The PDK used here is IHP SG13G2 with a modified .lib file: the timing, capacitance and power values were changed, while the .lef, .gds and wire RC files are unchanged. All results below are for the modified .lib, and differ from what the original PDK gives.

## src/rtl/dmem_dump_streamer_if.sv

```systemverilog
// Memory read port and (addr,data) record stream between the dump engine, data memory and sink.
// master = dump engine side, slave = memory/sink side.
interface dmem_dump_streamer_if #(
  parameter int ADDR_W = 32,
  parameter int DATA_W = 32
);
  logic              mem_rd_en;
  logic [ADDR_W-1:0] mem_rd_addr;
  logic [DATA_W-1:0] mem_rd_data;
  logic              out_valid;
  logic              out_ready;
  logic [ADDR_W-1:0] out_addr;
  logic [DATA_W-1:0] out_data;

  modport master (
    output mem_rd_en, mem_rd_addr, out_valid, out_addr, out_data,
    input  mem_rd_data, out_ready
  );

  modport slave (
    input  mem_rd_en, mem_rd_addr, out_valid, out_addr, out_data,
    output mem_rd_data, out_ready
  );
endinterface

```

## src/rtl/dmem_dump_streamer.sv

```systemverilog
// Post-halt data-memory dump engine: walks DEPTH_WORDS words and streams one (addr,data) record each.
// Optional build macro SKIP_ZERO_EN: words reading as zero are dropped instead of emitted.
module dmem_dump_streamer #(
  parameter int                ADDR_W      = 32,
  parameter int                DATA_W      = 32,
  parameter logic [ADDR_W-1:0] BASE_ADDR   = '0,
  parameter int                DEPTH_WORDS = 1024,
  parameter int                ADDR_STEP   = 4,
  parameter int                RD_LAT      = 1,
  parameter int                CNT_W       = 16
) (
  input  logic                 clk,
  input  logic                 rst,
  input  logic                 clk_en,
  input  logic                 halt_f,
  dmem_dump_streamer_if.master bus,
  output logic                 busy,
  output logic                 done,
  output logic [CNT_W-1:0]     rec_count
);

  localparam int                IDX_W    = (DEPTH_WORDS > 1) ? $clog2(DEPTH_WORDS) : 1;
  localparam int                LAT_W    = (RD_LAT > 1) ? $clog2(RD_LAT) : 1;
  localparam logic [IDX_W-1:0]  LAST_IDX = IDX_W'(DEPTH_WORDS - 1);
  localparam logic [LAT_W-1:0]  LAST_LAT = LAT_W'(RD_LAT - 1);
  localparam logic [ADDR_W-1:0] STEP     = ADDR_W'(ADDR_STEP);

  typedef enum logic [2:0] {IDLE, REQ, WAIT, SEND, DONE} state_t;

  state_t            state, state_nxt;
  logic [ADDR_W-1:0] cur_addr;
  logic [IDX_W-1:0]  idx;
  logic [LAT_W-1:0]  lat_cnt;
  logic              lat_hit, last_word, handshake, skip_word, advance;

  assign lat_hit   = (state == WAIT) && (lat_cnt == LAST_LAT);
  assign last_word = (idx == LAST_IDX);
  assign handshake = clk_en && (state == SEND) && bus.out_ready;
`ifdef SKIP_ZERO_EN
  assign skip_word = lat_hit && (bus.mem_rd_data == '0);
`else
  assign skip_word = 1'b0;
`endif
  // A word retires either by being accepted or by being skipped.
  assign advance   = handshake || (clk_en && skip_word);

  always_ff @(posedge clk or posedge rst) begin
    if (rst) state <= IDLE;
    else if (clk_en) state <= state_nxt;
  end

  always_comb begin
    // NOTE: every output gets a default first so no latch is inferred on untaken branches.
    state_nxt       = state;
    busy            = 1'b0;
    done            = 1'b0;
    bus.mem_rd_en   = 1'b0;
    bus.mem_rd_addr = '0;
    bus.out_valid   = 1'b0;
    unique case (state)
      IDLE: if (halt_f) state_nxt = REQ;
      REQ: begin
        busy            = 1'b1;
        bus.mem_rd_en   = 1'b1;
        bus.mem_rd_addr = cur_addr;
        state_nxt       = WAIT;
      end
      WAIT: begin
        busy = 1'b1;
        if (lat_hit) begin
          if (!skip_word)     state_nxt = SEND;
          else if (last_word) state_nxt = DONE;
          else                state_nxt = REQ;
        end
      end
      SEND: begin
        busy          = 1'b1;
        bus.out_valid = 1'b1;
        if (bus.out_ready) state_nxt = last_word ? DONE : REQ;
      end
      DONE:    done = 1'b1;
      default: state_nxt = IDLE;
    endcase
  end

  // Datapath: walk pointer, latency counter, record buffer and saturating record counter.
  always_ff @(posedge clk or posedge rst) begin
    if (rst) begin
      cur_addr     <= '0;
      idx          <= '0;
      lat_cnt      <= '0;
      bus.out_addr <= '0;
      bus.out_data <= '0;
      rec_count    <= '0;
    end else if (clk_en) begin
      unique case (state)
        IDLE: if (halt_f) begin
          cur_addr <= BASE_ADDR;
          idx      <= '0;
        end
        REQ: lat_cnt <= '0;
        WAIT: begin
          if (!lat_hit) lat_cnt <= lat_cnt + 1'b1;
          else if (!skip_word) begin
            bus.out_addr <= cur_addr;
            bus.out_data <= bus.mem_rd_data;
          end
        end
        SEND: if (bus.out_ready && (rec_count != '1)) rec_count <= rec_count + 1'b1;
        default: ;
      endcase
      if (advance && !last_word) begin
        cur_addr <= cur_addr + STEP;
        idx      <= idx + 1'b1;
      end
    end
  end

endmodule

```

## src/flat_wrapper.sv

```systemverilog
// flat-port wrapper written by rule: the top's interface ports become plain ports
module dmem_dump_streamer_flat 
#(
  parameter int                ADDR_W      = 32,
  parameter int                DATA_W      = 32,
  parameter logic [ADDR_W-1:0] BASE_ADDR   = '0,
  parameter int                DEPTH_WORDS = 1024,
  parameter int                ADDR_STEP   = 4,
  parameter int                RD_LAT      = 1,
  parameter int                CNT_W       = 16
)
  (clk, rst, clk_en, halt_f, busy, done, rec_count, bus_mem_rd_en, bus_mem_rd_addr, bus_out_valid, bus_out_addr, bus_out_data, bus_mem_rd_data, bus_out_ready);
  dmem_dump_streamer_if #(.ADDR_W(ADDR_W), .DATA_W(DATA_W)) bus_i ();
  input  logic clk;
  input  logic rst;
  input  logic clk_en;
  input  logic halt_f;
  output logic busy;
  output logic done;
  output logic [CNT_W-1:0] rec_count;
  output wire logic [$bits(bus_i.mem_rd_en)-1:0] bus_mem_rd_en;
  output wire logic [$bits(bus_i.mem_rd_addr)-1:0] bus_mem_rd_addr;
  output wire logic [$bits(bus_i.out_valid)-1:0] bus_out_valid;
  output wire logic [$bits(bus_i.out_addr)-1:0] bus_out_addr;
  output wire logic [$bits(bus_i.out_data)-1:0] bus_out_data;
  input wire logic [$bits(bus_i.mem_rd_data)-1:0] bus_mem_rd_data;
  input wire logic [$bits(bus_i.out_ready)-1:0] bus_out_ready;
  assign bus_mem_rd_en = bus_i.mem_rd_en;
  assign bus_mem_rd_addr = bus_i.mem_rd_addr;
  assign bus_out_valid = bus_i.out_valid;
  assign bus_out_addr = bus_i.out_addr;
  assign bus_out_data = bus_i.out_data;
  assign bus_i.mem_rd_data = bus_mem_rd_data;
  assign bus_i.out_ready = bus_out_ready;
  dmem_dump_streamer #(.ADDR_W(ADDR_W), .DATA_W(DATA_W), .BASE_ADDR(BASE_ADDR), .DEPTH_WORDS(DEPTH_WORDS), .ADDR_STEP(ADDR_STEP), .RD_LAT(RD_LAT), .CNT_W(CNT_W)) u_core (.clk(clk), .rst(rst), .clk_en(clk_en), .halt_f(halt_f), .bus(bus_i), .busy(busy), .done(done), .rec_count(rec_count));
endmodule
```

## config.mk

```make
export PLATFORM = ihp-sg13g2
export DESIGN_NAME = dmem_dump_streamer_flat
export DESIGN_NICKNAME = d
export VERILOG_FILES = /design/src/rtl/dmem_dump_streamer_if.sv /design/src/rtl/dmem_dump_streamer.sv /design/src/flat_wrapper.sv
export SDC_FILE = /design/constraint.sdc
export NUM_CORES = 1
export LEC_CHECK = 0
export BUFFER_PORTS_ARGS = -buffer_cell sg13g2_buf_4
export CORE_MARGIN = 20
export CORE_UTILIZATION = 55
export DETAILED_ROUTE_END_ITERATION = 6
export LIB_FILES = /design/modified/sg13g2_stdcell_typ_1p20V_25C.lib
export MAX_ROUTING_LAYER = Metal4
export PLACE_DENSITY = 0.85
export SLEW_MARGIN = 20
export SYNTH_ARGS = -nofsm -noshare
export SYNTH_HDL_FRONTEND = slang
export SYNTH_SLANG_ARGS = --single-unit
export TNS_END_PERCENT = 10
```

## constraint.sdc

```tcl
create_clock -name clk -period 7.5 [get_ports clk]
set_input_delay 1.125 -clock clk [delete_from_list [all_inputs] [get_ports clk]]
set_output_delay 1.125 -clock clk [all_outputs]
set_load 0.01 [all_outputs]
```

## ihp-sg13g2_excerpts/config.mk

```make
# Some lines of ihp-sg13g2/config.mk
# A value set with ?= is a default, which the design's own settings replace.
export DONT_USE_CELLS += \
sg13g2_lgcp_1 \
sg13g2_sighold \
sg13g2_slgcp_1 \
sg13g2_dfrbp_2
export IO_PLACER_V ?= Metal2
export IO_PLACER_H ?= Metal3
export CORE_MARGIN ?= 17.5
export PLACE_DENSITY ?= 0.65
export MIN_ROUTING_LAYER    ?= Metal2
export MAX_ROUTING_LAYER    ?= Metal5
```

## ihp-sg13g2_excerpts/tech.lef

```lef
# Some lines of ihp-sg13g2/lef/sg13g2_tech.lef
LAYER Metal2
  TYPE ROUTING ;
  DIRECTION VERTICAL ;
  PITCH 0.48 ;
  WIDTH 0.20 ;
END Metal2
LAYER Metal3
  TYPE ROUTING ;
  DIRECTION HORIZONTAL ;
  PITCH 0.42 ;
  WIDTH 0.20 ;
END Metal3
LAYER Metal4
  TYPE ROUTING ;
  DIRECTION VERTICAL ;
  PITCH 0.48 ;
  WIDTH 0.20 ;
END Metal4
LAYER Metal5
  TYPE ROUTING ;
  DIRECTION HORIZONTAL ;
  PITCH 0.42 ;
  WIDTH 0.20 ;
END Metal5
# Some lines of ihp-sg13g2/lef/sg13g2_stdcell.lef
SITE CoreSite
  CLASS CORE ;
  SIZE 0.48 BY 3.78 ;
END CoreSite
```

## ihp-sg13g2_excerpts/setRC.tcl

```tcl
# Some lines of ihp-sg13g2/setRC.tcl
# Resistance in kohm and capacitance in pF, per um of wire. Final timing uses extracted values instead.
set_layer_rc -layer Metal2 -resistance 2.53519E-03 -capacitance 1.69121E-04
set_layer_rc -layer Metal3 -resistance 1.54329E-03 -capacitance 1.82832E-04
set_layer_rc -layer Metal4 -resistance 6.31424E-04 -capacitance 1.66454E-04
set_layer_rc -layer Metal5 -resistance 6.84051E-04 -capacitance 8.57431E-05
set_wire_rc -signal -resistance 2.07259E-03 -capacitance 1.73072E-04
set_wire_rc -clock -resistance 2.48603E-03 -capacitance 1.44812E-04
```

## ihp-sg13g2_excerpts/modified/cells.lib

```liberty
/* modified .lib: these are not the original PDK's values */
/* Excerpt of the modified library that the flow read. It holds, for a selection of cell families,
   the type with the most instances after synthesis (run 1). Some cells of the worst setup path
   after layout (run 1) are included. Delay tables are given for some arcs of that path, cut to the
   rows and columns near its slews and loads. Further tables are examples, with their first few
   index points only. Other cells, attributes and tables are omitted. */
/* /design/modified/sg13g2_stdcell_typ_1p20V_25C.lib (modified) */
library (sg13g2_stdcell_typ_1p20V_25C) {
  delay_model : table_lookup;
  capacitive_load_unit (1,pf);
  leakage_power_unit : "1pW";
  time_unit : "1ns";
  voltage_unit : "1V";
  nom_voltage : 1.2;
  power_lut_template (POWER_7x7ds1) {
    variable_1 : input_transition_time;
    variable_2 : total_output_net_capacitance;
  }
  lu_table_template (TIMING_DELAY_7x7ds1) {
    variable_1 : input_net_transition;
    variable_2 : total_output_net_capacitance;
  }
  power_lut_template (passive_POWER_7x1ds1) {
    variable_1 : input_transition_time;
  }
  cell (sg13g2_a21oi_1) {
    area : 9.072;
    cell_leakage_power : 101.885;
    pin (Y) {
      direction : "output";
      function : "!((A1*A2)+B1)";
      timing () {
        related_pin : "A1";
        timing_sense : negative_unate;
        timing_type : combinational;
        cell_rise (TIMING_DELAY_7x7ds1) {
          index_1 ("0.0186, 0.0966");
          index_2 ("0.001, 0.0234");
          values ( \
            "0.0544158, 0.207295", \
            "0.0842714, 0.244948" \
          );
        }
      }
    }
    pin (A1) {
      direction : "input";
      capacitance : 0.00277281;
    }
    pin (A2) {
      direction : "input";
      capacitance : 0.00280553;
    }
    pin (B1) {
      direction : "input";
      capacitance : 0.00264803;
    }
  }
  cell (sg13g2_and2_1) {
    area : 9.072;
    cell_leakage_power : 125.225;
    pin (X) {
      direction : "output";
      function : "(A*B)";
      timing () {
        related_pin : "A";
        timing_sense : positive_unate;
        timing_type : combinational;
        cell_rise (TIMING_DELAY_7x7ds1) {
          index_1 ("0.0186, 0.0966");
          index_2 ("0.001, 0.0234, 0.039");
          values ( \
            "0.123976, 0.252603, 0.334328", \
            "0.184171, 0.314618, 0.396201" \
          );
        }
      }
      internal_power () {
        related_pin : "B";
        rise_power (POWER_7x7ds1) {
          index_1 ("0.0186, 0.0966");
          index_2 ("0.001, 0.0234, 0.039");
          values ( \
            "0.00444992, 0.00467911, 0.00468045", \
            "0.00430952, 0.00451469, 0.00456955" \
          );
        }
      }
    }
    pin (A) {
      direction : "input";
      capacitance : 0.00274596;
    }
    pin (B) {
      direction : "input";
      capacitance : 0.00273901;
    }
  }
  cell (sg13g2_buf_1) {
    area : 7.2576;
    cell_leakage_power : 50.7458;
    pin (X) {
      direction : "output";
      function : "A";
      timing () {
        related_pin : "A";
        timing_sense : positive_unate;
        timing_type : combinational;
        cell_fall (TIMING_DELAY_7x7ds1) {
          index_1 ("0.0966, 0.174, 0.3294, 0.6408");
          index_2 ("0.001, 0.0234, 0.039, 0.0648");
          values ( \
            "0.117109, 0.194726, 0.242606, 0.321299", \
            "0.144427, 0.223946, 0.271975, 0.350878", \
            "0.181833, 0.266587, 0.314486, 0.393476", \
            "0.231078, 0.325063, 0.37301, 0.451812" \
          );
        }
      }
    }
    pin (A) {
      direction : "input";
      capacitance : 0.00278397;
    }
  }
  cell (sg13g2_dfrbpq_1) {
    area : 48.9888;
    cell_leakage_power : 418.623;
    pin (Q) {
      direction : "output";
      function : "IQ";
      timing () {
        related_pin : "CLK";
        timing_sense : non_unate;
        timing_type : rising_edge;
        cell_rise (TIMING_DELAY_7x7ds1) {
          index_1 ("0.0186, 0.0966");
          index_2 ("0.039, 0.0648");
          values ( \
            "0.291359, 0.370416", \
            "0.333447, 0.412111" \
          );
        }
      }
    }
    pin (CLK) {
      direction : "input";
      capacitance : 0.0034344;
      internal_power () {
        rise_power (passive_POWER_7x1ds1) {
          index_1 ("0.0186, 0.0966");
          values ( \
            "0.00530246, 0.00511704" \
          );
        }
      }
    }
    pin (D) {
      direction : "input";
      capacitance : 0.00176033;
    }
    pin (RESET_B) {
      direction : "input";
      capacitance : 0.00630746;
    }
    ff (IQ,IQN) {
      clear : "RESET_B'";
      clocked_on : "CLK";
      next_state : "D";
    }
  }
  cell (sg13g2_inv_1) {
    area : 5.4432;
    cell_leakage_power : 33.3917;
    pin (Y) {
      direction : "output";
      function : "!(A)";
      timing () {
        related_pin : "A";
        timing_sense : negative_unate;
        timing_type : combinational;
        cell_rise (TIMING_DELAY_7x7ds1) {
          index_1 ("0.0186, 0.0966, 0.174");
          index_2 ("0.001, 0.0234, 0.039");
          values ( \
            "0.0339318, 0.14008, 0.211426", \
            "0.0657251, 0.210175, 0.284364", \
            "0.0816078, 0.265699, 0.348541" \
          );
        }
      }
    }
    pin (A) {
      direction : "input";
      capacitance : 0.00266673;
    }
  }
  cell (sg13g2_mux2_1) {
    area : 18.144;
    cell_leakage_power : 147.803;
    pin (X) {
      direction : "output";
      function : "(!S*A0)+(S*A1)";
      timing () {
        related_pin : "A0";
        timing_sense : positive_unate;
        timing_type : combinational;
        cell_rise (TIMING_DELAY_7x7ds1) {
          index_1 ("0.0186, 0.0966, 0.174");
          index_2 ("0.001, 0.0234, 0.039");
          values ( \
            "0.0925374, 0.175255, 0.227248", \
            "0.134134, 0.217242, 0.269348", \
            "0.162441, 0.246594, 0.298868" \
          );
        }
      }
      internal_power () {
        related_pin : "S";
        rise_power (POWER_7x7ds1) {
          index_1 ("0.0186, 0.0966, 0.174");
          index_2 ("0.001, 0.0234");
          values ( \
            "0.00508299, 0.00529613", \
            "0.00503184, 0.00523417", \
            "0.00501437, 0.00517705" \
          );
        }
      }
    }
    pin (A0) {
      direction : "input";
      capacitance : 0.00272494;
    }
    pin (A1) {
      direction : "input";
      capacitance : 0.00282692;
    }
    pin (S) {
      direction : "input";
      capacitance : 0.0049493;
    }
  }
  cell (sg13g2_nand2b_1) {
    area : 9.072;
    pin (Y) {
      direction : "output";
      function : "!(!A_N*B)";
      timing () {
        related_pin : "B";
        timing_sense : negative_unate;
        timing_type : combinational;
        cell_fall (TIMING_DELAY_7x7ds1) {
          index_1 ("0.174, 0.3294");
          index_2 ("0.039, 0.0648, 0.108");
          values ( \
            "0.411095, 0.576668, 0.849786", \
            "0.502396, 0.679565, 0.958852" \
          );
        }
      }
    }
    pin (A_N) {
      direction : "input";
      capacitance : 0.00244398;
    }
    pin (B) {
      direction : "input";
      capacitance : 0.00329765;
    }
  }
  cell (sg13g2_nand4_1) {
    area : 10.8864;
    cell_leakage_power : 48.5331;
    pin (Y) {
      direction : "output";
      function : "!(A*B*C*D)";
    }
    pin (A) {
      direction : "input";
      capacitance : 0.00312942;
    }
    pin (B) {
      direction : "input";
      capacitance : 0.00328127;
    }
    pin (C) {
      direction : "input";
      capacitance : 0.00330169;
    }
    pin (D) {
      direction : "input";
      capacitance : 0.00326928;
    }
  }
  cell (sg13g2_nor3_1) {
    area : 9.072;
    cell_leakage_power : 73.2148;
    pin (Y) {
      direction : "output";
      function : "!(A+B+C)";
      timing () {
        related_pin : "C";
        timing_sense : negative_unate;
        timing_type : combinational;
        cell_rise (TIMING_DELAY_7x7ds1) {
          index_1 ("0.0966, 0.174");
          index_2 ("0.001, 0.0234");
          values ( \
            "0.0807273, 0.288173", \
            "0.0973617, 0.318803" \
          );
        }
      }
    }
    pin (A) {
      direction : "input";
      capacitance : 0.0030712;
    }
    pin (B) {
      direction : "input";
      capacitance : 0.00308271;
    }
    pin (C) {
      direction : "input";
      capacitance : 0.00295674;
    }
  }
  cell (sg13g2_o21ai_1) {
    area : 9.072;
    cell_leakage_power : 101.312;
    pin (Y) {
      direction : "output";
      function : "!((A1+A2)*B1)";
      timing () {
        related_pin : "A1";
        timing_sense : negative_unate;
        timing_type : combinational;
        cell_rise (TIMING_DELAY_7x7ds1) {
          index_1 ("0.0186, 0.0966");
          index_2 ("0.001, 0.0234");
          values ( \
            "0.0701836, 0.234808", \
            "0.100116, 0.268834" \
          );
        }
      }
    }
    pin (A1) {
      direction : "input";
      capacitance : 0.00414701;
    }
    pin (A2) {
      direction : "input";
      capacitance : 0.00410894;
    }
    pin (B1) {
      direction : "input";
      capacitance : 0.00394784;
    }
  }
  cell (sg13g2_or3_1) {
    area : 12.7008;
    cell_leakage_power : 54.8653;
    pin (X) {
      direction : "output";
      function : "(A+B+C)";
      timing () {
        related_pin : "A";
        timing_sense : positive_unate;
        timing_type : combinational;
        cell_rise (TIMING_DELAY_7x7ds1) {
          index_1 ("0.0186, 0.0966, 0.174");
          index_2 ("0.001, 0.0234");
          values ( \
            "0.0852144, 0.1745", \
            "0.139183, 0.22899", \
            "0.175875, 0.267123" \
          );
        }
      }
    }
    pin (A) {
      direction : "input";
      capacitance : 0.00256829;
    }
    pin (B) {
      direction : "input";
      capacitance : 0.00250235;
    }
    pin (C) {
      direction : "input";
      capacitance : 0.00237905;
    }
  }
  cell (sg13g2_tielo) {
    area : 7.2576;
    cell_leakage_power : 52.0632;
    pin (L_LO) {
      direction : "output";
      function : "0";
    }
  }
  cell (sg13g2_xnor2_1) {
    area : 14.5152;
    cell_leakage_power : 120.756;
    pin (Y) {
      direction : "output";
      function : "!(A^B)";
      timing () {
        related_pin : "A";
        timing_sense : non_unate;
        timing_type : combinational;
        cell_rise (TIMING_DELAY_7x7ds1) {
          index_1 ("0.0186, 0.0966");
          index_2 ("0.001, 0.0234, 0.039");
          values ( \
            "0.0848579, 0.290807, 0.431101", \
            "0.127823, 0.340989, 0.481851" \
          );
        }
      }
    }
    pin (A) {
      direction : "input";
      capacitance : 0.00584666;
    }
    pin (B) {
      direction : "input";
      capacitance : 0.00529184;
    }
  }
}
```

# results with the modified .lib
# Yosys cells after proc, flatten, opt, wreduce, memory -nomap -nowiden
# Index checks and enable logic that the tools add are counted.
# Widths: inputs -> output; s select.
[totals]
ff_bits = 126
input_bits = 37
out_inout_bits = 116
wordCells = 57
[op_classes]
bitwise_logic = 2
n_eq_ne = 10
n_reduce_logical = 16
add_sub_neg = 4
n_mux = 18
[op_table]
columns = ["cell", "n"]
rows = [
  ["$mux 32", 4],
  ["$add 32x3->32 const B", 1],
  ["$mux 10", 3],
  ["$add 16x1->16 const B", 1],
  ["$ne 16x16->1 const B", 1],
  ["$pmux 3 s5", 1],
  ["$mux 3", 4],
  ["$reduce_and 3->1", 4],
  ["$add 10x1->10 const B", 1],
  ["$eq 10x10->1 const B", 1],
  ["$eq 3x2->1 const B", 2],
  ["$ne 2x2->1 const B", 3],
  ["$reduce_bool 2->1", 3],
  ["$logic_and 1x1->1", 5],
  ["$mux 1", 5],
  ["$reduce_and 5->1", 1],
  ["$eq 3x1->1 const B", 1],
  ["$eq 3x3->1 const B", 1],
  ["$logic_not 3->1", 1],
  ["$reduce_or 3->1", 1],
  ["$ne 2x1->1 const B", 1],
  ["$not 1->1", 2],
  ["$pmux 1 s2", 1],
  ["$add 1x1->1 const B", 1],
  ["$logic_not 1->1", 1],
]

# Logic depth before layout (Yosys ltp)
# Gate-level depths: netlist (run 1).
[logic_depth]
depth_word = 6
ltp_mapped = 8
depth_no_buf = 4

# Least setup slack after synthesis (run 1)
# Ideal clock, no wire load.
[synth_path]
path_kind = "in2reg"
start = "input bus_out_ready"
end = "register u_core.rec_count[14]"
path_buffers = 2
path_stages = 6
t_arrival_ns = 2.398
setup_ns = 0.137
required_time_ns = 7.363
setup_slack_ns = 4.965
cell_sequence = "and3_1 > buf_4 > and4_1 > buf_8 > and2_1 > mux2_1"
[synth_via]
elab_chain_cells = 2
[synth_lines]
columns = ["item", "line_no", "text"]
rows = [
  ["from (decl)", "flat_wrapper.sv:27", "input wire logic [$bits(bus_i.out_ready)-1:0] bus_out_ready;"],
  ["$logic_and 1x1->1", "dmem_dump_streamer.sv:109", "SEND: if (bus.out_ready && (rec_count != '1)) rec_count <= rec_count + 1'b1;"],
  ["$reduce_and 3->1 (no source line)", "--", ""],
  ["to (signal assigned)", "dmem_dump_streamer.sv:109", ""],
  ["to (decl)", "dmem_dump_streamer.sv:19", "output logic [CNT_W-1:0] rec_count"],
]
# Every way passes these cells.
# A chain may end at the register's enable or synchronous reset.

# Worst setup path after layout (run 1)
[layout_path]
start = "register u_core.state[0]"
end = "output bus_mem_rd_addr[18]"
[layout_via]
elab_chain_cells = 2
[layout_lines]
columns = ["item", "line_no", "text"]
rows = [
  ["from (decl)", "dmem_dump_streamer.sv:30", "state_t state, state_nxt;"],
  ["from (signal assigned)", "dmem_dump_streamer.sv:49", "else if (clk_en) state <= state_nxt;"],
  ["$eq 3x1->1", "dmem_dump_streamer.sv:60", "unique case (state)"],
  ["$mux 32", "dmem_dump_streamer.sv:60", ""],
  ["to (decl)", "flat_wrapper.sv:22", "output wire logic [$bits(bus_i.mem_rd_addr)-1:0] bus_mem_rd_addr;"],
]
# Every way passes these cells.

# The excerpt's cells in the synthesized netlist (run 1)
[synth_cells_by_type]
columns = ["lib_cell", "n", "total_area_um2"]
rows = [
  ["dfrbpq_1", 122, 5976.6],
  ["mux2_1", 88, 1596.7],
  ["and2_1", 38, 344.7],
  ["nor3_1", 35, 317.5],
  ["inv_1", 33, 179.6],
  ["nand4_1", 28, 304.8],
  ["a21oi_1", 18, 163.3],
  ["buf_1", 16, 116.1],
  ["nand2b_1", 9, 81.6],
  ["or3_1", 8, 101.6],
  ["o21ai_1", 8, 72.6],
  ["xnor2_1", 6, 87.1],
  ["tielo", 1, 7.3],
  ["types not in the excerpt (20)", 156, 1825.0],
  ["total", 566, 11174.6],
]

# Worst setup path after layout (run 1), arc by arc
# With extracted wires. A load is pins plus wire; the timer also models wire resistance, so a delay can differ from the table's value at that load.
[layout_launch]
path_kind = "reg2out"
launch_clock_arrival_ns = 0.5710
[layout_path_arcs]
columns = ["lib_cell", "pins", "edges", "input_wire_delay_ns", "in_slew_ns", "fanout", "load_pF", "arc_delay_ns"]
rows = [
  ["dfrbpq_1", "CLK -> Q", "rise -> rise", 0.0000, 0.0322, 8, 0.0391, 0.2987],
  ["nand2b_1", "B -> Y", "rise -> fall", 0.0004, 0.1801, 7, 0.0450, 0.4528],
  ["buf_1", "A -> X", "fall -> fall", 0.0009, 0.4150, 8, 0.0423, 0.3403],
  ["buf_1", "A -> X", "fall -> fall", 0.0005, 0.1898, 5, 0.0203, 0.2171],
  ["buf_1", "A -> X", "fall -> fall", 0.0001, 0.1011, 8, 0.0362, 0.2349],
  ["nor3_1", "C -> Y", "fall -> rise", 0.0010, 0.1612, 1, 0.0102, 0.1843],
  ["buf_4", "A -> X", "rise -> rise", 0.0002, 0.1758, 1, 0.0168, 0.2138],
]
[layout_capture]
t_arrival_ns = 2.5165
required_time_ns = 6.3750
setup_slack_ns = 3.8585

# results with the modified .lib
==> results summary, run 1 <==
The initial standard-cell utilization of the core came out at 56.2%. Across every metal layer, demand over resource in global routing totals 14.0%. The global-route wire length before repair is 38600 um.

Across the routed clock network, the largest skew measured is 0.0103 ns. The total global routing overflow is 0. Among the stages of the critical path, the cell type that occurs most often is buf_1. The largest single stage delay on the critical path is 0.45 ns. Setup repair after global routing left no endpoint under its margin.

The power density over the cells is 131 nW/um^2. The area share of the leading cell type in the synthesized netlist came out at 53.5%. The count of nets left with antenna violations once routing finished came out at 0. The via count of the first global-routing pass is 5246. The analysis attributes to cell leakage a power of 359 nW. The detailed placer's ending HPWL is 18600 um. The number of remaining DRC errors is 0. Data on the critical path is required at its endpoint by 6.38 ns. 153 I/O pins were placed. The startpoint of the tightest hold check path is u_core.lat_cnt.

Across all layers, the routed design uses 5264 vias. The first-pass iteration count of the detailed router came out at 5. The site row count is 37.

For the finished layout, the period the worst path requires is 3.64 ns. The synthesized netlist occupies a cell area of 11200 sq um. Setup violations remaining at the end of the flow were counted as 0. Among cell families on the critical path, the largest total delay comes from buffers and inverters. The length in cells of the worst reg-to-reg path is 7. The routed wirelength normalized by instance count came out at 32.3 um.

The critical path data arrival time came out at 2.52 ns. For this run, the top clock speed supported by timing is 275 MHz. The cell sitting at the root of the clock tree is a buf_8. The routed wire length is 25300 um.

On the critical path, the stage with the largest delay is an instance of nand2b_1. The post-synthesis cell count is 566. TritonCTS built the clock tree. The number of max-slew violations in the final report was 0. The number of clock sinks seen by CTS came out at 122. The number of input and output port buffers inserted is 148. The worst hold path stage count is 2.

The die is 183 um tall. The register-to-register setup slack is 4.97 ns. The antenna cell count came out at 0. The number of gates resized after CTS was 0. The most area-hungry cell type in the Yosys netlist is dfrbpq_1. The H-tree was split into 5 levels. The worst register-to-register path begins at u_core.state[1].

The checks that failed: fanout limit. The share of the cycle needed by the critical path after routing is 48.6%. The first-iteration detailed-routing DRC count is 449.

The buffers plus inverters on the worst setup path is 4. The weighted congestion at the end of routability-driven global placement came out at 0.690. Traced cell by cell, the critical path runs through nand2b_1, buf_1, buf_1, buf_1, nor3_1, buf_4.

The insertion delay to the later sink of the worst-skew pair came out at 0.58 ns. The number of nets in the layout came out at 817. IR analysis of the VDD net gives a maximum drop of 1.89 mV. The overall power is 0.00193 W.

In the final layout, the share of cells above drive strength 1 is 26.7%. The worst hold path belongs to the class flop to flop. The clock transition at the register clock pins on the worst setup and hold paths after CTS is 0.03 ns. The number of hold-repair buffers added at the cts stage is 0. The endpoint identified for the worst register-to-register timing path is u_core.cur_addr[15]. The setup TNS is 0 ns. The number of warnings issued by yosys is 1. The number of max-cap violations came out at 0. The worst setup path is launched from a flop. The post-synthesis cell type count came out at 33. In the layout the commonest cells are buf_4 (148), dfrbpq_1 (122), mux2_1 (88), buf_1 (58), and2_1 (38). The initial antenna violation count came out at 0.

For the pin with the worst max-slew slack, the measured transition is 0.510 ns. The synthesized area per cell came out at 19.7 sq um. The die outline area is 33300 sq um. Headroom to the max-slew limit came out at 79.7%. Synthesis inferred 122 register bits. The final hold violation count came out at 0. The total CTS buffers came out at 49. The number of tap cells inserted came out at 0. Compared with the post-synthesis result, the final layout area differs by 31.9%. The leading cell type in the layout, fill and taps excluded is buf_4. The critical path in this run is classified as flop to primary output. The worst-path maximum fanout is 8. The number of max-fanout violations in the final report is 1. The run finished, with violations left. The chip width is 183 um. STA classifies the critical path endpoint as a primary output.

The area of the core came out at 19900 sq um. After detailed routing, the number of vias per cell comes to 6.71. Buffers added to address setup during post-CTS repair amount to 0. The proportion of synthesized chip area in sequential cells is 53.5%. By area the synthesized netlist is led by dfrbpq_1 (53%), mux2_1 (14%), and2_1 (3.1%), nor3_1 (2.8%), nand4_1 (2.7%). The largest net degree at the start of global routing is 17. The worst hold path terminates at u_core.lat_cnt. The number of buffers between clock root and the deepest sink is 3.
[final cells by class]
class / count / area, sq um
inverters: 33 / 180
clock buffers: 55 / 1560
tie cells: 4 / 29.0
repair buffers: 206 / 2570
fillers: 757 / 5140
flip-flops and latches: 122 / 5980
multi-input cells: 364 / 4420
[report_power, final]
group / switching [W] / internal, W
clock network: 0.000293 / 0.000595
registers: 0.0000952 / 0.000525
logic: 0.000217 / 0.000205
total: 0.000605 / 0.00132
[logic make-up (layout without fill, tap and decap cells)]
kind of cell,after synthesis,count (layout),synth area share (%)
and+or+nand+nor,212,212,18.6
DFF,122,122,53.5
muxes,88,88,14.3
buffers and inverters,79,294,6.88
AOI/OAI and AO/OA,56,56,5.60
xor gates and xnor gates,8,8,1.04
other,1,4,0.0649
[worst max path at each step]
stage / startpoint / end / slack, ns / depth (start not counted)
floorplan: rst / u_core.bus.out_addr[10] / 1.85 / 1
global placement: clk_en / u_core.bus.out_data[26] / 4.12 / 8
detailed placement: clk_en / u_core.bus.out_data[30] / 4.04 / 8
CTS: u_core.state[0] / bus_mem_rd_addr[19] / 3.86 / 6
global route: u_core.state[0] / bus_mem_rd_addr[15] / 3.68 / 6
finish: u_core.state[0] / bus_mem_rd_addr[18] / 3.86 / 6
[state kept, by name, summed over array words and instances (netlist names)]
name and flops:
u_core.cur_addr 30, u_core.rec_count 16, u_core.bus.out_data 32, u_core.idx 10, u_core.bus.out_addr 30, u_core.lat_cnt 1, u_core.state 3
[through the flow]
stage	hold WS [ns]	cell area [sq um]	utilization, %	setup WS, ns	std cells
CTS	0.333	14700	74.2	3.86	784
floorplan	0.295	11200	-	1.85	569
finish	0.322	14700	74.2	3.86	784
global route	0.357	14700	74.2	3.68	784
detailed placement	0.319	13200	66.3	4.04	729
global placement	0.321	13200	66.3	4.12	729
[routing by layer]
layer   up-vias  wire [um]  global-route usage [%]
Metal1     2558          -                       -
Metal2     2471      14200                    28.3
Metal3      235       9940                    13.8
Metal4        0       1230                   0.121
Metal5        -          0                       -
[Yosys cell counts (all sizes together)]
| cell type | count |
|---|---|
| a21o | 11 |
| a21oi | 18 |
| a221oi | 12 |
| a22oi | 7 |
| and2 | 38 |
| and3 | 2 |
| and4 | 9 |
| buf | 46 |
| dfrbpq | 122 |
| inv | 33 |
| mux2 | 88 |
| nand2 | 22 |
| nand2b | 9 |
| nand3 | 22 |
| nand4 | 28 |
| nor2 | 11 |
| nor2b | 5 |
| nor3 | 35 |
| nor4 | 19 |
| o21ai | 8 |
| or2 | 3 |
| or3 | 8 |
| or4 | 1 |
| tielo | 1 |
| xnor2 | 6 |
| xor2 | 2 |
[worst reg2reg max path, stage delays in order (launching register included)]
cell and delay, ns:
dfrbpq_1 0.30, buf_1 0.26, nand3_1 0.48, nor2_2 0.25, buf_1 0.28, buf_1 0.31, nand4_1 0.29, mux2_1 0.22
Note: power is estimated with default switching activity, not from simulation.
==> run 2: changes to the inputs <==
clock period = 3.8 ns   (was 7.5 ns; I/O delays follow)
# results with the modified .lib
==> results summary, run 2 (synthesis results as in run 1) <==
The flow ran to the end, but the final reports show violations. The checks that failed: fanout limit. In this run the worst hold path is classified as input port to flop. The number of nets in the layout came out at 819. The largest net degree at the start of global routing is 17. The number of flip-flops in the largest register is 32.

The post-layout minimum cycle time came out at 2.93 ns. The register-to-register setup slack came out at 1.28 ns. The insertion delay to the later sink of the worst-skew pair is 0.59 ns. The antenna cell count came out at 0.

The critical path start-end classification is flop to primary output. VDD sags by at most 1.77 mV. The first global-routing pass estimated 42200 um of wire. In this run the count of I/O pins placed on the die edge is 153. The routed wire length came out at 27700 um. Counting cells, the worst reg-to-reg path comes to 6. On the critical path, the stage with the largest delay is an instance of nand2b_1. The via count of the first global-routing pass came out at 5331. The share of the cycle needed by the critical path after routing came out at 77.2%.

Measured along the x axis, the die boundary spans 183 um. The number of max-fanout violations in the final report came out at 1. Counting every sink on the clock net gives 122. The capturing element type of the critical path is a primary output. Setup repair after global routing left no endpoint under its margin. The most critical setup path has its endpoint at bus_mem_rd_addr[13]. The core occupancy in the finished layout came out at 74.3%.

The clock transition at the register clock pins on the worst setup and hold paths after CTS is 0.04 ns. The register with the most flip-flops in the final layout is u_core.bus.out_data. The number of remaining DRC errors is 0. Counting stages on the worst path, the most repeated cell is buf_1. The total routing usage reported by global routing is 15.6%.

The final number of setup-violating endpoints is 0. The first routing iteration left 377 violations. The H-tree was split into 5 levels. In this run the deepest clock path goes through 3 buffers. The core region is 19900 sq um. The total number of vias is 5335. The vertical die dimension came out at 183 um. The number of tap cells inserted is 0. The per-cell via count in the routed design is 6.79. The worst setup path is launched from a flop.

The initial standard-cell utilization of the core came out at 56.2%. The number of input and output port buffers inserted came out at 148. The startpoint identified for the worst register-to-register timing path is u_core.state[2]. The die outline area came out at 33300 sq um. The number of filler instances in the final layout is 733. The worst register-to-register path ends at u_core.bus.out_data[27].

The routed wirelength normalized by instance count came out at 35.2 um. The total global routing overflow is 0. The worst-path maximum fanout is 8. The critical path goes through nand2b_1, buf_1, buf_1, nor3_1, buf_4. The top cell types in the final layout, fill and taps aside, are buf_4 (148), dfrbpq_1 (122), mux2_1 (88), buf_1 (58), and2_1 (38).

The initial antenna violation count is 0. The largest registers in the layout are u_core.bus.out_data: 32 flops, u_core.bus.out_addr: 30 flops, u_core.cur_addr: 30 flops. Measured against its own limit, the worst slew margin works out to 73.9%. The most critical setup path has its startpoint at u_core.state[0].

The timing-limited maximum frequency is 341 MHz. Leaving out fill and tap cells, the most frequent cell in the layout is buf_4. The critical path data arrival time is 2.36 ns. In this run the post-CTS setup repair buffer count came out at 0. The root cell of the clock tree is buf_8. The final hold violation count came out at 0.

Counting the buffers created by CTS gives 49. The power density over the cells is 261 nW/um^2. The first TritonRoute pass finished after 4 iterations. The number of max-slew violations in the final report is 0. In this run, post-CTS hold repair placed 0 buffers. For the pin with the worst max-slew slack, the measured transition is 0.655 ns. In this run the static leakage power is 360 nW. The weighted congestion at the end of routability-driven global placement is 0.685. The largest clock skew in the final design came out at 0.0250 ns. The critical path's largest stage delay came out at 0.46 ns.

The HPWL after detailed placement is 18400 um. Summed over all failing endpoints, the final setup total negative slack is 0 ns. The proportion of layout cells with a drive suffix above 1 is 27.0%. The number of max-cap violations came out at 0. The number of routed nets with antenna violations came out at 0. The number of gates resized after cts came out at 0.

The site row count came out at 37. TritonCTS built the clock tree. The endpoint required time on the critical path came out at 3.23 ns. The layout overhead on the synthesized area came out at 32.0%.
run 2: cell types whose count changed in the layout (fill, tap and decap cells not counted):
cell and delta:
inv_1 -1, buf_2 +2, inv_2 +1
run 2: layout make-up:
type / count / area [sq um] / share of cell area (%)
flip-flops and latches: 122 / 5980 / 40.5
multi-input cells: 364 / 4420 / 30.0
repair buffers: 208 / 2590 / 17.5
clock buffers: 55 / 1560 / 10.6
inverters: 33 / 181 / 1.23
tie cells: 4 / 29.0 / 0.197
run 2: how the worst min path moves through the flow:
stage,from,to,slack (ns),depth (start not counted)
floorplan,u_core.lat_cnt,u_core.lat_cnt,0.29,2
global placement,u_core.lat_cnt,u_core.lat_cnt,0.31,2
detailed placement,u_core.lat_cnt,u_core.lat_cnt,0.32,2
CTS,clk_en,u_core.state[1],0.20,2
global route,bus_mem_rd_data[8],u_core.bus.out_data[8],0.20,2
finish,clk_en,u_core.state[1],0.21,2
run 2: stage by stage:
stage	cell area, sq um	hold slack, ns	worst slack (ns)	std cells	power, W
final	14800	0.207	0.868	786	0.00386
after floorplan	11200	0.295	0.822	569	0.00163
after CTS	14800	0.202	0.909	786	0.00386
after detailed placement	13200	0.320	0.968	731	0.00204
after global placement	13200	0.311	1.05	731	0.00201
after global routing	14800	0.198	0.736	786	0.00403
run 2: worst max-delay path, delay by kind of cell, from the launching register on:
kind	cells	cell delay, ns
and+or+nand+nor	2	0.67
DFF	1	0.30
buffers and inverters	3	0.81
run 2: power by group:
part	total, W	internal (W)	switching (W)
Sequential	0.00122	0.00104	0.000185
Clock	0.00179	0.00117	0.000612
Combinational	0.000849	0.000405	0.000444
Total	0.00386	0.00261	0.00124
run 2: metal layers:
layer	wire (um)	vias up	global-route usage (%)	part of all wire (%)
Metal5	0	-	-	0
Metal4	1370	0	0.256	5.0
Metal3	11200	229	15.3	40
Metal2	15200	2547	31.3	55
Metal1	-	2559	-	-
